==> src/rtl/pulse_meter_pkg.sv <==
// Shared types and constants for the pulse_meter receive-side measurement block.
package pulse_meter_pkg;

  localparam int CNT_W = 32;

  // Default number of cycles without a rising edge before a measurement is abandoned.
  localparam logic [CNT_W-1:0] TIMEOUT_DEFAULT = 32'h05f5_e100;

  typedef enum logic [1:0] {
    ARM,
    IDLE,
    HIGH,
    LOW
  } state_t;

endpackage

==> src/rtl/pulse_meter_sync.sv <==
// Synchronizer for the asynchronous pulse input: a SYNC_STAGES-deep flop chain.
module pulse_meter_sync #(
  parameter int SYNC_STAGES = 2
) (
  input  logic i_clock,
  input  logic i_reset,
  input  logic i_d,
  output logic o_s
);

  logic [SYNC_STAGES-1:0] r_sync;

  // Shift the raw input through the chain; cleared by reset.
  always_ff @(posedge i_clock) begin
    if (i_reset) begin
      r_sync <= '0;
    end else begin
      r_sync <= {r_sync[SYNC_STAGES-2:0], i_d};
    end
  end

  assign o_s = r_sync[SYNC_STAGES-1];

endmodule

==> src/rtl/pulse_meter.sv <==
// Measures high time and rise-to-rise period of a pulse train in clock cycles,
// strobing valid per complete period and timeout when the line stops toggling.
module pulse_meter
  import pulse_meter_pkg::*;
#(
  parameter int               SYNC_STAGES = 2,
  parameter logic [CNT_W-1:0] TIMEOUT     = TIMEOUT_DEFAULT
) (
  input  logic             clock,
  input  logic             reset,
  input  logic             pulse_in,
  output logic [CNT_W-1:0] width,
  output logic [CNT_W-1:0] period,
  output logic             valid,
  output logic             timeout,
  output logic             active
);

  localparam logic [CNT_W-1:0] ONE    = 1;
  localparam logic [CNT_W-1:0] SS_CNT = SYNC_STAGES;

  logic             w_s;
  logic             r_s_d;
  logic             w_rise;
  logic             w_fall;

  state_t           r_state;
  state_t           w_state_nxt;
  logic [CNT_W-1:0] r_cnt;
  logic [CNT_W-1:0] w_cnt_nxt;
  logic [CNT_W-1:0] r_wcnt;
  logic [CNT_W-1:0] w_wcnt_nxt;
  logic [CNT_W-1:0] r_whold;
  logic [CNT_W-1:0] w_whold_nxt;
  logic             w_valid_nxt;
  logic             w_to_nxt;

  logic [CNT_W-1:0] r_width;
  logic [CNT_W-1:0] r_period;
  logic             r_valid;
  logic             r_timeout;
  logic             r_active;

  pulse_meter_sync #(
    .SYNC_STAGES(SYNC_STAGES)
  ) u_sync (
    .i_clock(clock),
    .i_reset(reset),
    .i_d    (pulse_in),
    .o_s    (w_s)
  );

  // Delayed copy of the synchronized line for edge detection.
  always_ff @(posedge clock) begin
    if (reset) begin
      r_s_d <= 1'b0;
    end else begin
      r_s_d <= w_s;
    end
  end

  assign w_rise = w_s & ~r_s_d;
  assign w_fall = ~w_s & r_s_d;

  // Next-state, counter and strobe decisions.
  always_comb begin
    w_state_nxt = r_state;
    w_cnt_nxt   = r_cnt;
    w_wcnt_nxt  = r_wcnt;
    w_whold_nxt = r_whold;
    w_valid_nxt = 1'b0;
    w_to_nxt    = 1'b0;
    unique case (r_state)
      ARM: begin
        // Let the synchronizer refill, then wait for the line to be low.
        if (r_cnt < SS_CNT) begin
          w_cnt_nxt = r_cnt + ONE;
        end else if (!w_s) begin
          w_state_nxt = IDLE;
        end
      end
      IDLE: begin
        if (w_rise) begin
          w_state_nxt = HIGH;
          w_cnt_nxt   = ONE;
          w_wcnt_nxt  = ONE;
        end
      end
      HIGH: begin
        // Timeout takes priority over a coincident fall.
        if (r_cnt == TIMEOUT) begin
          w_state_nxt = ARM;
          w_cnt_nxt   = '0;
          w_to_nxt    = 1'b1;
        end else begin
          w_cnt_nxt  = r_cnt + ONE;
          w_wcnt_nxt = r_wcnt + ONE;
          if (w_fall) begin
            w_whold_nxt = r_wcnt;
            w_state_nxt = LOW;
          end
        end
      end
      LOW: begin
        // A rise on the timeout cycle still completes the measurement.
        if (w_rise) begin
          w_valid_nxt = 1'b1;
          w_state_nxt = HIGH;
          w_cnt_nxt   = ONE;
          w_wcnt_nxt  = ONE;
        end else if (r_cnt == TIMEOUT) begin
          w_state_nxt = ARM;
          w_cnt_nxt   = '0;
          w_to_nxt    = 1'b1;
        end else begin
          w_cnt_nxt = r_cnt + ONE;
        end
      end
      default: begin
        w_state_nxt = ARM;
        w_cnt_nxt   = '0;
      end
    endcase
  end

  // State and counter registers.
  always_ff @(posedge clock) begin
    if (reset) begin
      r_state <= ARM;
      r_cnt   <= '0;
      r_wcnt  <= '0;
      r_whold <= '0;
    end else begin
      r_state <= w_state_nxt;
      r_cnt   <= w_cnt_nxt;
      r_wcnt  <= w_wcnt_nxt;
      r_whold <= w_whold_nxt;
    end
  end

  // Output registers: results hold until the next completed period.
  always_ff @(posedge clock) begin
    if (reset) begin
      r_width   <= '0;
      r_period  <= '0;
      r_valid   <= 1'b0;
      r_timeout <= 1'b0;
      r_active  <= 1'b0;
    end else begin
      r_valid   <= w_valid_nxt;
      r_timeout <= w_to_nxt;
      r_active  <= (w_state_nxt == HIGH) || (w_state_nxt == LOW);
      if (w_valid_nxt) begin
        r_width  <= r_whold;
        r_period <= r_cnt;
      end
    end
  end

  assign width   = r_width;
  assign period  = r_period;
  assign valid   = r_valid;
  assign timeout = r_timeout;
  assign active  = r_active;

endmodule

==> config.mk <==
export PLATFORM = asap7
export DESIGN_NAME = pulse_meter
export DESIGN_NICKNAME = d
export VERILOG_FILES = /design/src/rtl/pulse_meter_pkg.sv /design/src/rtl/pulse_meter_sync.sv /design/src/rtl/pulse_meter.sv
export SDC_FILE = /design/constraint.sdc
export NUM_CORES = 1
export LEC_CHECK = 0
export BUFFER_PORTS_ARGS = -buffer_cell BUFx2_ASAP7_75t_R
export CELL_PAD_IN_SITES_DETAIL_PLACEMENT = 1
export CELL_PAD_IN_SITES_GLOBAL_PLACEMENT = 1
export CORE_MARGIN = 1
export CORE_UTILIZATION = 49
export CORNER = TC
export CTS_BUF_LIST = BUFx8_ASAP7_75t_R
export DETAILED_ROUTE_END_ITERATION = 10
export GPL_ROUTABILITY_DRIVEN = 0
export HOLD_SLACK_MARGIN = 15.0
export PLACE_DENSITY = 0.8
export RECOVER_POWER = 50
export SLEW_MARGIN = 20
export SYNTH_ARGS = -nofsm -noshare
export SYNTH_HDL_FRONTEND = slang
export SYNTH_SLANG_ARGS = --single-unit
==> constraint.sdc <==
# times in ps, capacitances in fF
create_clock -name clock -period 430 [get_ports clock]
set_input_delay 86 -clock clock [delete_from_list [all_inputs] [get_ports clock]]
set_output_delay 86 -clock clock [all_outputs]
set_load 10 [all_outputs]
==> Word level (Yosys, flattened, before mapping) <==
Cells that the tools add are included.
{ "totals": {"wordCells": 56, "out_inout_bits": 67, "input_bits": 3, "register_bits": 168} }
{ "classes": {"n_lt_le_gt_ge": 1, "n_eq_ne": 10, "reduce_logical": 7, "muxes": 20, "n_bitwise": 5, "addsub": 2} }
{ "ops": {"columns": ["operator", "count"], "rows": [
  ["32-bit 2-to-1 mux", 5],
  ["32-bit case mux with 4 select lines", 1],
  ["32-bit by 1-bit adder with 32-bit output, second input constant", 2],
  ["32-bit case mux with 2 select lines", 1],
  ["32-bit by 27-bit == test with 1-bit output, second input constant", 1],
  ["32-bit by 2-bit < comparator with 1-bit output, second input constant", 1],
  ["2-bit 2-to-1 mux", 7],
  ["2-bit == test, second input constant", 4],
  ["2-bit case mux with 4 select lines", 1],
  ["2-bit != test, second input constant", 3],
  ["3-bit AND reduction", 2],
  ["1-bit 2-to-1 mux", 4],
  ["1-bit NOT", 3],
  ["1-bit AND", 2],
  ["2-bit by 1-bit == test with 1-bit output, second input constant", 1],
  ["2-bit zero test", 1],
  ["2-bit by 1-bit != test with 1-bit output, second input constant", 1],
  ["1-bit case mux with 2 select lines", 1],
  ["2-bit AND reduction", 1],
  ["2-bit nonzero test", 1],
  ["2-bit OR reduction", 1],
  ["1-bit logical OR", 1]
]} }

==> Longest topological paths before layout <==
Gate-level depths: netlist of run 1.
{ "depth": {"ltp_word": 7, "mapped_depth": 9, "depth_no_buf": 6} }

==> By module <==
A second synthesis of run 1 with hierarchy kept.
{ "hier_totals": {"hier_cells": 818, "area_unflattened_um2": 107.746} }
{ "modules_own_cells": {"columns": ["module", "cells_each", "area_each_um2", "instances", "seq_area_each_um2"], "rows": [
  ["pulse_meter", 812, 106.828, 1, 48.114],
  ["pulse_meter_sync", 6, 0.919, 1, 0.583]
]} }

==> Worst setup path after synthesis of run 1 <==
No wires, ideal clock.
{ "synth_timing": {"path_type": "reg-to-reg", "from": "register r_cnt[2]", "to": "register r_cnt[21]", "required_time_ps": 412.7, "slack_ps": 79.1, "t_arrival_ps": 333.6, "path_buffers": 1, "setup_time_ps": 17.3, "path_stages_with_launch": 8, "period_less_slack_ps": 350.9, "cell_sequence": "DFFHQNx1 -> OR5x1 -> OR4x1 -> OR4x1 -> BUFx6f -> OR4x1 -> XOR2x2 -> AND2x2"} }
{ "synth_via": {"elab_chain_len": 4, "word_cells_on_any_way": 9} }
{ "synth_lines": {"columns": ["item", "line_no", "source"], "rows": [
  ["start: declaration", "pulse_meter.sv:29", "logic [CNT_W-1:0] r_cnt;"],
  ["start signal: assignment", "pulse_meter.sv:135", "r_cnt <= w_cnt_nxt;"],
  ["32-bit by 1-bit adder with 32-bit output / 32-bit by 27-bit == test with 1-bit output (equally long branches)", null, null],
  ["32-bit 2-to-1 mux", "pulse_meter.sv:91, pulse_meter.sv:111", null],
  ["32-bit 2-to-1 mux", "pulse_meter.sv:106", "if (w_rise) begin"],
  ["32-bit case mux with 4 select lines", "pulse_meter.sv:73", "unique case (r_state)"]
]} }
Several ways; a longest one is shown, not always the timed one. The select of a mux whose other input is x is not followed.
A chain may end at the register's enable or synchronous reset.

==> Worst setup path in the final report of run 1 <==
{ "layout_timing": {"from": "register r_cnt[8]", "to": "register r_cnt[5]"} }
{ "layout_via": {"elab_chain_len": 4, "word_cells_on_any_way": 7} }
{ "layout_lines": {"columns": ["item"], "rows": [
  ["parallel branches: the longest is 4 deep, another holds 32-bit by 2-bit < comparator with 1-bit output"]
]} }
Parallel ways; which one is timed is not known.

==> impl_metrics.json, run 1 <==
{
  "status": "complete, no violations",
  "wl_per_cell_um": 1.97,
  "grt.m2_usage_pct": 20.7,
  "cp_num_buf_inv": 0,
  "synth-seq-cells": 167,
  "finalClockSkew_ps": 5.00,
  "stdcell_area_um2": 115,
  "initial_core_util_pct": 49.7,
  "crit_chain": "OR4x1, OR5x1, OR4x1, OA21x2, OA211x2",
  "drtAntennaViolNets": 0,
  "async_flop_share_pct": 0,
  "pin_count": 70,
  "vias_per_cell": 7.17,
  "vias": 6972,
  "htreeDepth": 4,
  "drtPass1Iterations": 4,
  "hpwl_mm": 1.32,
  "syn_to_final_growth_pct": 8.30,
  "grt_first_pass_wirelength_mm": 3.21,
  "grt-busiest-layer": "M2",
  "port-buffer-count": 69,
  "startpoint_type": "flop",
  "critPathMostFrequentCell": "OR4x1",
  "synthCells": 812,
  "finalCritPeriodShare_pct": 89.2,
  "setup_tns_ps": 0,
  "rsz0062_at_grt": "no",
  "die_y_um": 16.7,
  "die_area_um2": 280,
  "max_stage_delay_ps": 80,
  "setup_viol": 0,
  "use_m4_pct": 2.50,
  "finalHoldViolations": 0,
  "nets": 858,
  "clk_latency_ps": 64,
  "cts_sinks": 167,
  "root_buffer": "BUFx8",
  "wl_mm": 1.91,
  "whs_ps": 40.5,
  "die_w_um": 16.7,
  "grtUsagem3_pct": 16.5,
  "hp-class": "in2reg",
  "worstSetupPathType": "reg2reg",
  "p_leak_nw": 116,
  "cp_data_arrival_time_ps": 441,
  "finalCriticalPeriod_ps": 383,
  "syn_area_per_cell_um2": 0.131,
  "max_freq_mhz": 2610,
  "yosys_warnings": 1,
  "maxCapViolCount": 0,
  "rrSetupSlack_ps": 47,
  "worstPathRequired_ps": 487,
  "cp_top_family": "simple AND/OR/NAND/NOR gates",
  "max-slew-margin-rel_pct": 15.2,
  "slowest_stage": "DFFHQNx1",
  "cts_tree": "built",
  "n_antenna_cell": 0,
  "tightest_slew_ps": 271,
  "fin_util_pct": 53.8,
  "clockBufferDepth": 2,
  "p_per_area_mw_per_mm2": 7320,
  "cts_resized": 0,
  "worstPathMaxFanout": 30,
  "ys_types": 33,
  "drive_above_1_share_pct": 31.3,
  "dpl_cell_area_um2": 112,
  "drtIter0Drc": 199,
  "hold_buffers": 0,
  "nFillCells": 1448,
  "grt-ovfl-total": 0,
  "core_um2": 214,
  "cts.clk_slew.worst_paths_ps": 18,
  "drv_slew": 0,
  "ys.flop_type": "DFFHQNx1",
  "syn_nets": 815,
  "cts-buffers-inserted": 17,
  "track_usage_pct": 8.51,
  "syn_area_um2": 106,
  "ys_seq_area_share_pct": 45.8,
  "max-vdd-ir-drop_v": 0.00244,
  "drc": 0,
  "postCtsSetupBuffers": 0,
  "grt_pass1_vias": 6783,
  "rows": 54,
  "crit_path_end_kind": "flop",
  "grt_max_degree": 100
}
## worst register-to-register path: stages, from the launching register on
cell and delay, ps:
DFFHQNx1 80, OR4x1 47, OR5x1 54, OR4x1 53
OA21x2 71, OA211x2 71
## per-layer routing
metal / part of all wire [%] / routed length, um
M2: 44 / 838
M3: 48 / 922
M4: 5.9 / 113
M5: 2.0 / 39
M6: 0 / 0
M7: 0 / 0
## placed cells by master, fill, tap and decap left out
cell,count
BUFx6f,4
BUFx2,71
BUFx3,7
AOI21x1,11
INVx1,112
AOI211x1,1
OR3x1,36
AO22x1,1
BUFx8,17
OA211x2,114
AOI22x1,1
XOR2x2,5
OR4x2,3
AO21x1,17
OR2x4,2
DFFHQNx1,167
AO32x1,1
OAI21x1,32
INVx4,1
AND4x1,11
INVx3,3
OR3x2,1
AND3x2,2
AND5x1,1
AND2x2,14
OR2x2,14
INVx2,5
NOR2x1,12
OA21x2,3
NAND2x1,117
OR4x1,27
AND3x1,35
OA31x2,1
OR5x1,11
XNOR2x2,2
NAND2x2,1
INVx6,1
NAND3x1,1
## synth_stat cells (all sizes together), types with 2 or more instances
| master | count | share of area [%] |
|---|---|---|
| AND2 | 14 | 1.2 |
| OA21 | 3 | 0.29 |
| XNOR2 | 2 | 0.30 |
| OR5 | 11 | 1.2 |
| OR3 | 37 | 3.1 |
| BUF | 58 | 4.2 |
| NOR2 | 12 | 0.99 |
| AO21 | 17 | 1.4 |
| XOR2 | 5 | 0.75 |
| OA211 | 114 | 12 |
| OR4 | 30 | 2.9 |
| AOI21 | 11 | 1.2 |
| OAI21 | 32 | 3.5 |
| INV | 110 | 4.5 |
| AND3 | 37 | 3.1 |
| DFFHQN | 167 | 46 |
| NAND2 | 118 | 9.8 |
| OR2 | 16 | 1.4 |
| AND4 | 11 | 1.1 |
## through the flow
stage,worst slack (ps),power (mW),cells
finish,46.5,0.843,973
global route,35.8,0.864,973
global placement,60.4,0.552,944
detailed placement,50.9,0.554,944
CTS,50.5,0.847,973
floorplan,79.1,0.551,812
## cells by family (layout without fill, tap and decap cells)
logic type,count (synthesis),in the layout,share of synthesized area (%)
XOR/XNOR,7,7,1.06
flip-flops,167,167,45.8
AND/OR/NAND/NOR,288,288,24.8
AO/OA/AOI/OAI,182,182,19.6
buffers and inverters,168,221,8.71
## path summary, 6_finish.rpt
check / start / endpoint / cells after the start
min reg2reg: u_sync.r_sync[0] / u_sync.r_sync[1] / 1
max: r_cnt[8] / r_cnt[5] / 5
max reg2reg: r_cnt[8] / r_cnt[5] / 5
min: pulse_in / u_sync.r_sync[0] / 2
## final cells by class
cell class                      instances  area [um2]  area share [%]
Clock buffer                           17        2.97            2.58
Clock inverter                         12       0.802           0.696
Inverter                              110        4.81            4.18
Multi-Input combinational cell        477        48.4            42.0
Sequential cell                       167        48.7            42.3
Tap cell                              108        3.15            2.73
Timing Repair Buffer                   82        6.37            5.53
## power by group
part           switching, mW  total, mW  internal [mW]
combinational         0.0375     0.0625         0.0249
sequential           0.00710      0.475          0.468
clock                  0.163      0.305          0.143
total                  0.207      0.843          0.636
## registers in the layout (all words and copies together), names as in the netlist
register,flops
r_cnt,32
r_wcnt,32
u_sync.r_sync,2
period,32
valid,1
width,32
timeout,1
r_whold,32
r_s_d,1
r_state,2
Note: power is estimated with default switching activity, not from simulation.
==> run 2: changes to the inputs <==
--- a/config.mk
+++ b/config.mk
@@ -5,17 +5,17 @@
 export SDC_FILE = /design/constraint.sdc
 export NUM_CORES = 1
 export LEC_CHECK = 0
-export BUFFER_PORTS_ARGS = -buffer_cell BUFx2_ASAP7_75t_R
 export CELL_PAD_IN_SITES_DETAIL_PLACEMENT = 1
 export CELL_PAD_IN_SITES_GLOBAL_PLACEMENT = 1
 export CORE_MARGIN = 1
-export CORE_UTILIZATION = 49
+export CORE_UTILIZATION = 50
 export CORNER = TC
 export CTS_BUF_LIST = BUFx8_ASAP7_75t_R
 export DETAILED_ROUTE_END_ITERATION = 10
+export DONT_BUFFER_PORTS = 1
 export GPL_ROUTABILITY_DRIVEN = 0
 export HOLD_SLACK_MARGIN = 15.0
-export PLACE_DENSITY = 0.8
+export PLACE_DENSITY = 0.78
 export RECOVER_POWER = 50
 export SLEW_MARGIN = 20
 export SYNTH_ARGS = -nofsm -noshare
==> run 2 against run 1 <==
Compared with the run above:
- non-clock buffer count shrank 61
- setup slack gained 6.6 ps
- flip-flop and latch count is the same
- first-iteration DRC count shrank 33%
- critical path depth grew 1
- the flow now finishes with violations (slew limit)
- final cell count shrank 6.3%
- combinational power grew 9.6%
- register-to-register slack gained 7 ps
- worst hold slack lost 19 ps
- largest cell class unchanged
- critical endpoint is now r_cnt[23]
==> impl_metrics.json, run 2 (synthesis results as in run 1) <==
{
  "grt_max_degree": 112,
  "pin_count": 70,
  "rows": 53,
  "cts_sinks": 167,
  "cp_data_arrival_time_ps": 427,
  "hpwl_mm": 1.31,
  "final_common_cell": "DFFHQNx1",
  "die_y_um": 16.6,
  "holdPathStages": 1,
  "maxCapViolCount": 0,
  "fin_util_pct": 53.3,
  "nFillCells": 1387,
  "r2r_cells": 6,
  "most-common-layout-cells": "167 x DFFHQNx1, 117 x NAND2x1, 115 x INVx1",
  "drive_above_1_share_pct": 25.9,
  "n_antenna_cell": 0,
  "port-buffer-count": 0,
  "track_usage_pct": 8.32,
  "tightest_slew_ps": 324,
  "status": "finished, violations left",
  "critical_path.startpoint": "r_cnt[3]",
  "drtAntennaViolNets": 0,
  "worstPathMaxFanout": 10,
  "initial_core_util_pct": 51.2,
  "max-slew-margin-rel_pct": -1.34,
  "r2r_start": "r_cnt[3]",
  "p_leak_nw": 107,
  "regToRegEndpoint": "r_cnt[23]",
  "p_per_area_mw_per_mm2": 7660,
  "grt_first_pass_wirelength_mm": 3.09,
  "root_buffer": "BUFx8",
  "setup_tns_ps": 0,
  "vias_per_cell": 7.52,
  "wl_per_cell_um": 2.08,
  "clockBufferDepth": 2,
  "clk_latency_ps": 64,
  "cts-buffers-inserted": 17,
  "hold_start": "reset",
  "wl_mm": 1.89,
  "vias": 6858,
  "grt-ovfl-total": 0,
  "cts.clk_slew.worst_paths_ps": 17,
  "crit_path_end_kind": "flop",
  "worstSetupPathType": "reg2reg",
  "syn_to_final_growth_pct": 4.08,
  "rrSetupSlack_ps": 53,
  "drc": 0,
  "rsz0062_at_grt": "no",
  "die_area_um2": 275,
  "hp-class": "in2reg",
  "worstPathRequired_ps": 480,
  "drv_slew": 17,
  "finalClockSkew_ps": 6.52,
  "core_um2": 208,
  "max-vdd-ir-drop_v": 0.00251,
  "grt_pass1_vias": 6504,
  "postCtsSetupBuffers": 0,
  "min_to": "r_cnt[0]",
  "finalHoldViolations": 0,
  "setup_viol": 0,
  "die_w_um": 16.6,
  "violations": "slew limit",
  "drtIter0Drc": 133,
  "finalCriticalPeriod_ps": 377,
  "startpoint_type": "flop",
  "drtPass1Iterations": 4,
  "p_total_mw": 0.848,
  "nets": 797,
  "htreeDepth": 4,
  "cts_tree": "built",
  "finalCritPeriodShare_pct": 87.6,
  "max_freq_mhz": 2650
}
[run 2: area by class of cell]
type	instances	area [um2]	area share [%]
Multi-Input combinational cell	477	48.4	43.7
Inverter	110	4.83	4.36
Timing Repair Buffer	21	1.84	1.66
Clock buffer	17	2.97	2.69
Sequential cell	167	48.7	44.0
Clock inverter	14	0.889	0.803
Tap cell	106	3.09	2.79
[run 2: repair_timing]
| item | CTS | global route |
|---|---|---|
| resized for setup | 0 | 0 |
| hold buffers | 1 | 2 |
| endpoints found under the setup margin | 0 | 0 |
| endpoints found under the hold margin | 1 | 1 |
[run 2: worst max-delay path by stage]
| stage | to | slack, ps | cells past startpoint |
|---|---|---|---|
| after detailed placement | r_cnt[23] | 55 | 6 |
| after global placement | r_cnt[23] | 63 | 6 |
| final | r_cnt[23] | 53 | 6 |
| after floorplan | r_cnt[21] | 79 | 7 |
| after global routing | r_whold[29] | 47 | 7 |
| after CTS | r_cnt[23] | 55 | 6 |
[run 2: metrics by stage]
stage	area, um2	setup WS, ps	cells	hold slack (ps)
finish	111	53.2	912	21.2
floorplan	106	79.1	812	48.7
global placement	107	62.7	878	48.8
CTS	111	54.9	910	15.1
global route	111	46.7	912	17.7
detailed placement	107	54.9	878	48.7
[run 2: report_power, final]
group / internal, mW / switching [mW] / leakage [nW] / total, mW
combinational: 0.0273 / 0.0411 / 65.9 / 0.0685
clock: 0.144 / 0.164 / 4.90 / 0.307
sequential: 0.468 / 0.00433 / 36.5 / 0.472
[run 2: routing by layer]
| metal | vias up | routed length [um] | GRT usage [%] |
|---|---|---|---|
| M4 | 55 | 139 | 2.83 |
| M2 | 3806 | 774 | 19.0 |
| M7 | - | 0 | 0 |
| M6 | 0 | 0 | 0 |
| M1 | 2737 | - | - |
| M3 | 260 | 934 | 16.8 |
| M5 | 0 | 46 | 1.89 |
[run 2: worst max-delay path, cell delays in order (launching register included)]
cell      delay [ps]
DFFHQNx1          67
OR5x1             63
OR4x1             48
OR4x1             67
OR3x2             57
XOR2x2            39
AND2x2            19
==> run 3: changes to the inputs <==
--- a/config.mk
+++ b/config.mk
@@ -17,6 +17,7 @@
 export HOLD_SLACK_MARGIN = 15.0
 export PLACE_DENSITY = 0.78
 export RECOVER_POWER = 50
+export REMOVE_ABC_BUFFERS = 1
 export SLEW_MARGIN = 20
 export SYNTH_ARGS = -nofsm -noshare
 export SYNTH_HDL_FRONTEND = slang
==> run 3 against run 2 <==
Compared with the run above:
- combinational power fell by 10%
- setup slack got worse by 1.0 ps
- utilization barely moved
- the flow still finishes with violations (slew limit)
- clock skew fell by 1.8 ps
- sequential share of layout area barely moved
- via count fell by 2.6%
- clock power rose by 5%
- critical path depth did not move
- flip-flop and latch count did not move
- largest cell class unchanged
- sequential power barely moved
- worst hold slack improved by 3.7 ps
- first-iteration DRC count rose by 51%
==> impl_metrics.json, run 3 (synthesis results as in run 1) <==
{
  "hold_buffers": 1,
  "seq_area_um2": 48.7,
  "max_freq_mhz": 2650,
  "drive_above_1_share_pct": 25.7,
  "setup_tns_ps": 0,
  "cp_data_arrival_time_ps": 428,
  "final_common_cell": "DFFHQNx1",
  "max-slew-margin-rel_pct": -0.948,
  "drtPass1Iterations": 3,
  "die_y_um": 16.6,
  "rows": 53,
  "drtAntennaViolNets": 0,
  "wl_per_cell_um": 2.05,
  "nets": 792,
  "worstPathRequired_ps": 480,
  "root_buffer": "BUFx8",
  "startpoint_type": "flop",
  "slowest_stage": "DFFHQNx1",
  "wl_m2_um": 727,
  "cts_tree": "built",
  "most-common-layout-cells": "167 x DFFHQNx1, 117 x NAND2x1, 114 x OA211x2",
  "htreeDepth": 4,
  "cts_resized": 0,
  "vias": 6678,
  "finalHoldViolations": 0,
  "vias_per_cell": 7.36,
  "dpl_cell_area_um2": 107,
  "worstSetupPathType": "reg2reg",
  "grt-ovfl-total": 0,
  "placed_cells": 874,
  "drv_slew": 36,
  "grt_pass1_vias": 6571,
  "cp_top_family": "simple AND/OR/NAND/NOR gates",
  "n_antenna_cell": 0,
  "crit_chain": "OR5x1, OR4x1, OR4x1, OR3x2, XOR2x2, AND2x2",
  "cts_sinks": 167,
  "finalCriticalPeriod_ps": 378,
  "initial_core_util_pct": 51.2,
  "wl_m4_um": 108,
  "hpwl_mm": 1.28,
  "p_per_area_mw_per_mm2": 7750,
  "route.m3.wl_um": 978,
  "clockBufferDepth": 2,
  "track_usage_pct": 8.38,
  "drtIter0Drc": 201,
  "pin_count": 70,
  "max-vdd-ir-drop_v": 0.00246,
  "cts.clk_slew.worst_paths_ps": 17,
  "core_um2": 208,
  "crit_path_end_kind": "flop",
  "cts-buffers-inserted": 17,
  "cp_num_buf_inv": 0,
  "max_stage_delay_ps": 72,
  "finalCritPeriodShare_pct": 87.9,
  "syn_to_final_growth_pct": 3.99,
  "rsz0062_at_grt": "no",
  "hp-class": "in2reg",
  "multi_input_area_um2": 48.4,
  "die_area_um2": 275,
  "port-buffer-count": 0,
  "worstPathMaxFanout": 10,
  "wl_mm": 1.86,
  "clk_latency_ps": 64,
  "violations": "slew limit",
  "setup_viol": 0,
  "finalClockSkew_ps": 4.69,
  "stdcell_area_um2": 111,
  "drc": 0,
  "grt_first_pass_wirelength_mm": 3.12,
  "p_leak_nw": 107,
  "tightest_slew_ps": 323,
  "postCtsSetupBuffers": 0,
  "maxCapViolCount": 0,
  "status": "finished, violations left",
  "critPathMostFrequentCell": "OR4x1",
  "nFillCells": 1333,
  "finalNonFillerCells": 907,
  "grt_max_degree": 100,
  "die_w_um": 16.6
}
[run 3: layer usage]
layer	global-route usage, %	up-vias	share of wire [%]
M3	18.3	230	52
M4	2.41	62	5.8
M7	0	-	0
M5	2.24	0	2.6
M6	0	0	0
M2	17.6	3659	39
M1	-	2727	-
[run 3: report_power, final]
part           total [mW]  internal [mW]  switching (mW)
Sequential          0.475          0.468         0.00720
Clock               0.321          0.158           0.163
Combinational      0.0616         0.0249          0.0366
[run 3: worst register-to-register path, stage delays in order (launching register included)]
cell,delay [ps]
DFFHQNx1,72
OR5x1,62
OR4x1,47
OR4x1,66
OR3x2,59
XOR2x2,39
AND2x2,19
[run 3: path summary, 6_finish.rpt]
kind | slack, ps | depth (start not counted) | start | endpoint
hold / removal | 25 | 1 | pulse_in | u_sync.r_sync[0]
setup reg to reg | 52 | 6 | r_cnt[2] | r_cnt[23]
hold reg to reg | 51 | 1 | u_sync.r_sync[0] | u_sync.r_sync[1]
setup / recovery | 52 | 6 | r_cnt[2] | r_cnt[23]
[run 3: area by class of cell]
| class | instances | area share [%] |
|---|---|---|
| sequential | 167 | 44.0 |
| clock inverter | 12 | 0.698 |
| multi-input combinational | 477 | 43.8 |
| inverter | 110 | 4.36 |
| tap | 106 | 2.79 |
| timing repair buffer | 16 | 1.36 |
| clock buffer | 19 | 3.00 |
[run 3: through the flow]
stage / util, % / hold slack [ps] / power [mW] / setup slack [ps]
CTS: 53.2 / 16.0 / 0.862 / 54.6
global placement: 51.2 / 49.5 / 0.551 / 60.5
detailed placement: 51.2 / 50.4 / 0.552 / 55.6
floorplan: - / 47.7 / 0.542 / -247
finish: 53.2 / 24.9 / 0.858 / 52.1
global route: 53.2 / 20.4 / 0.877 / 36.5
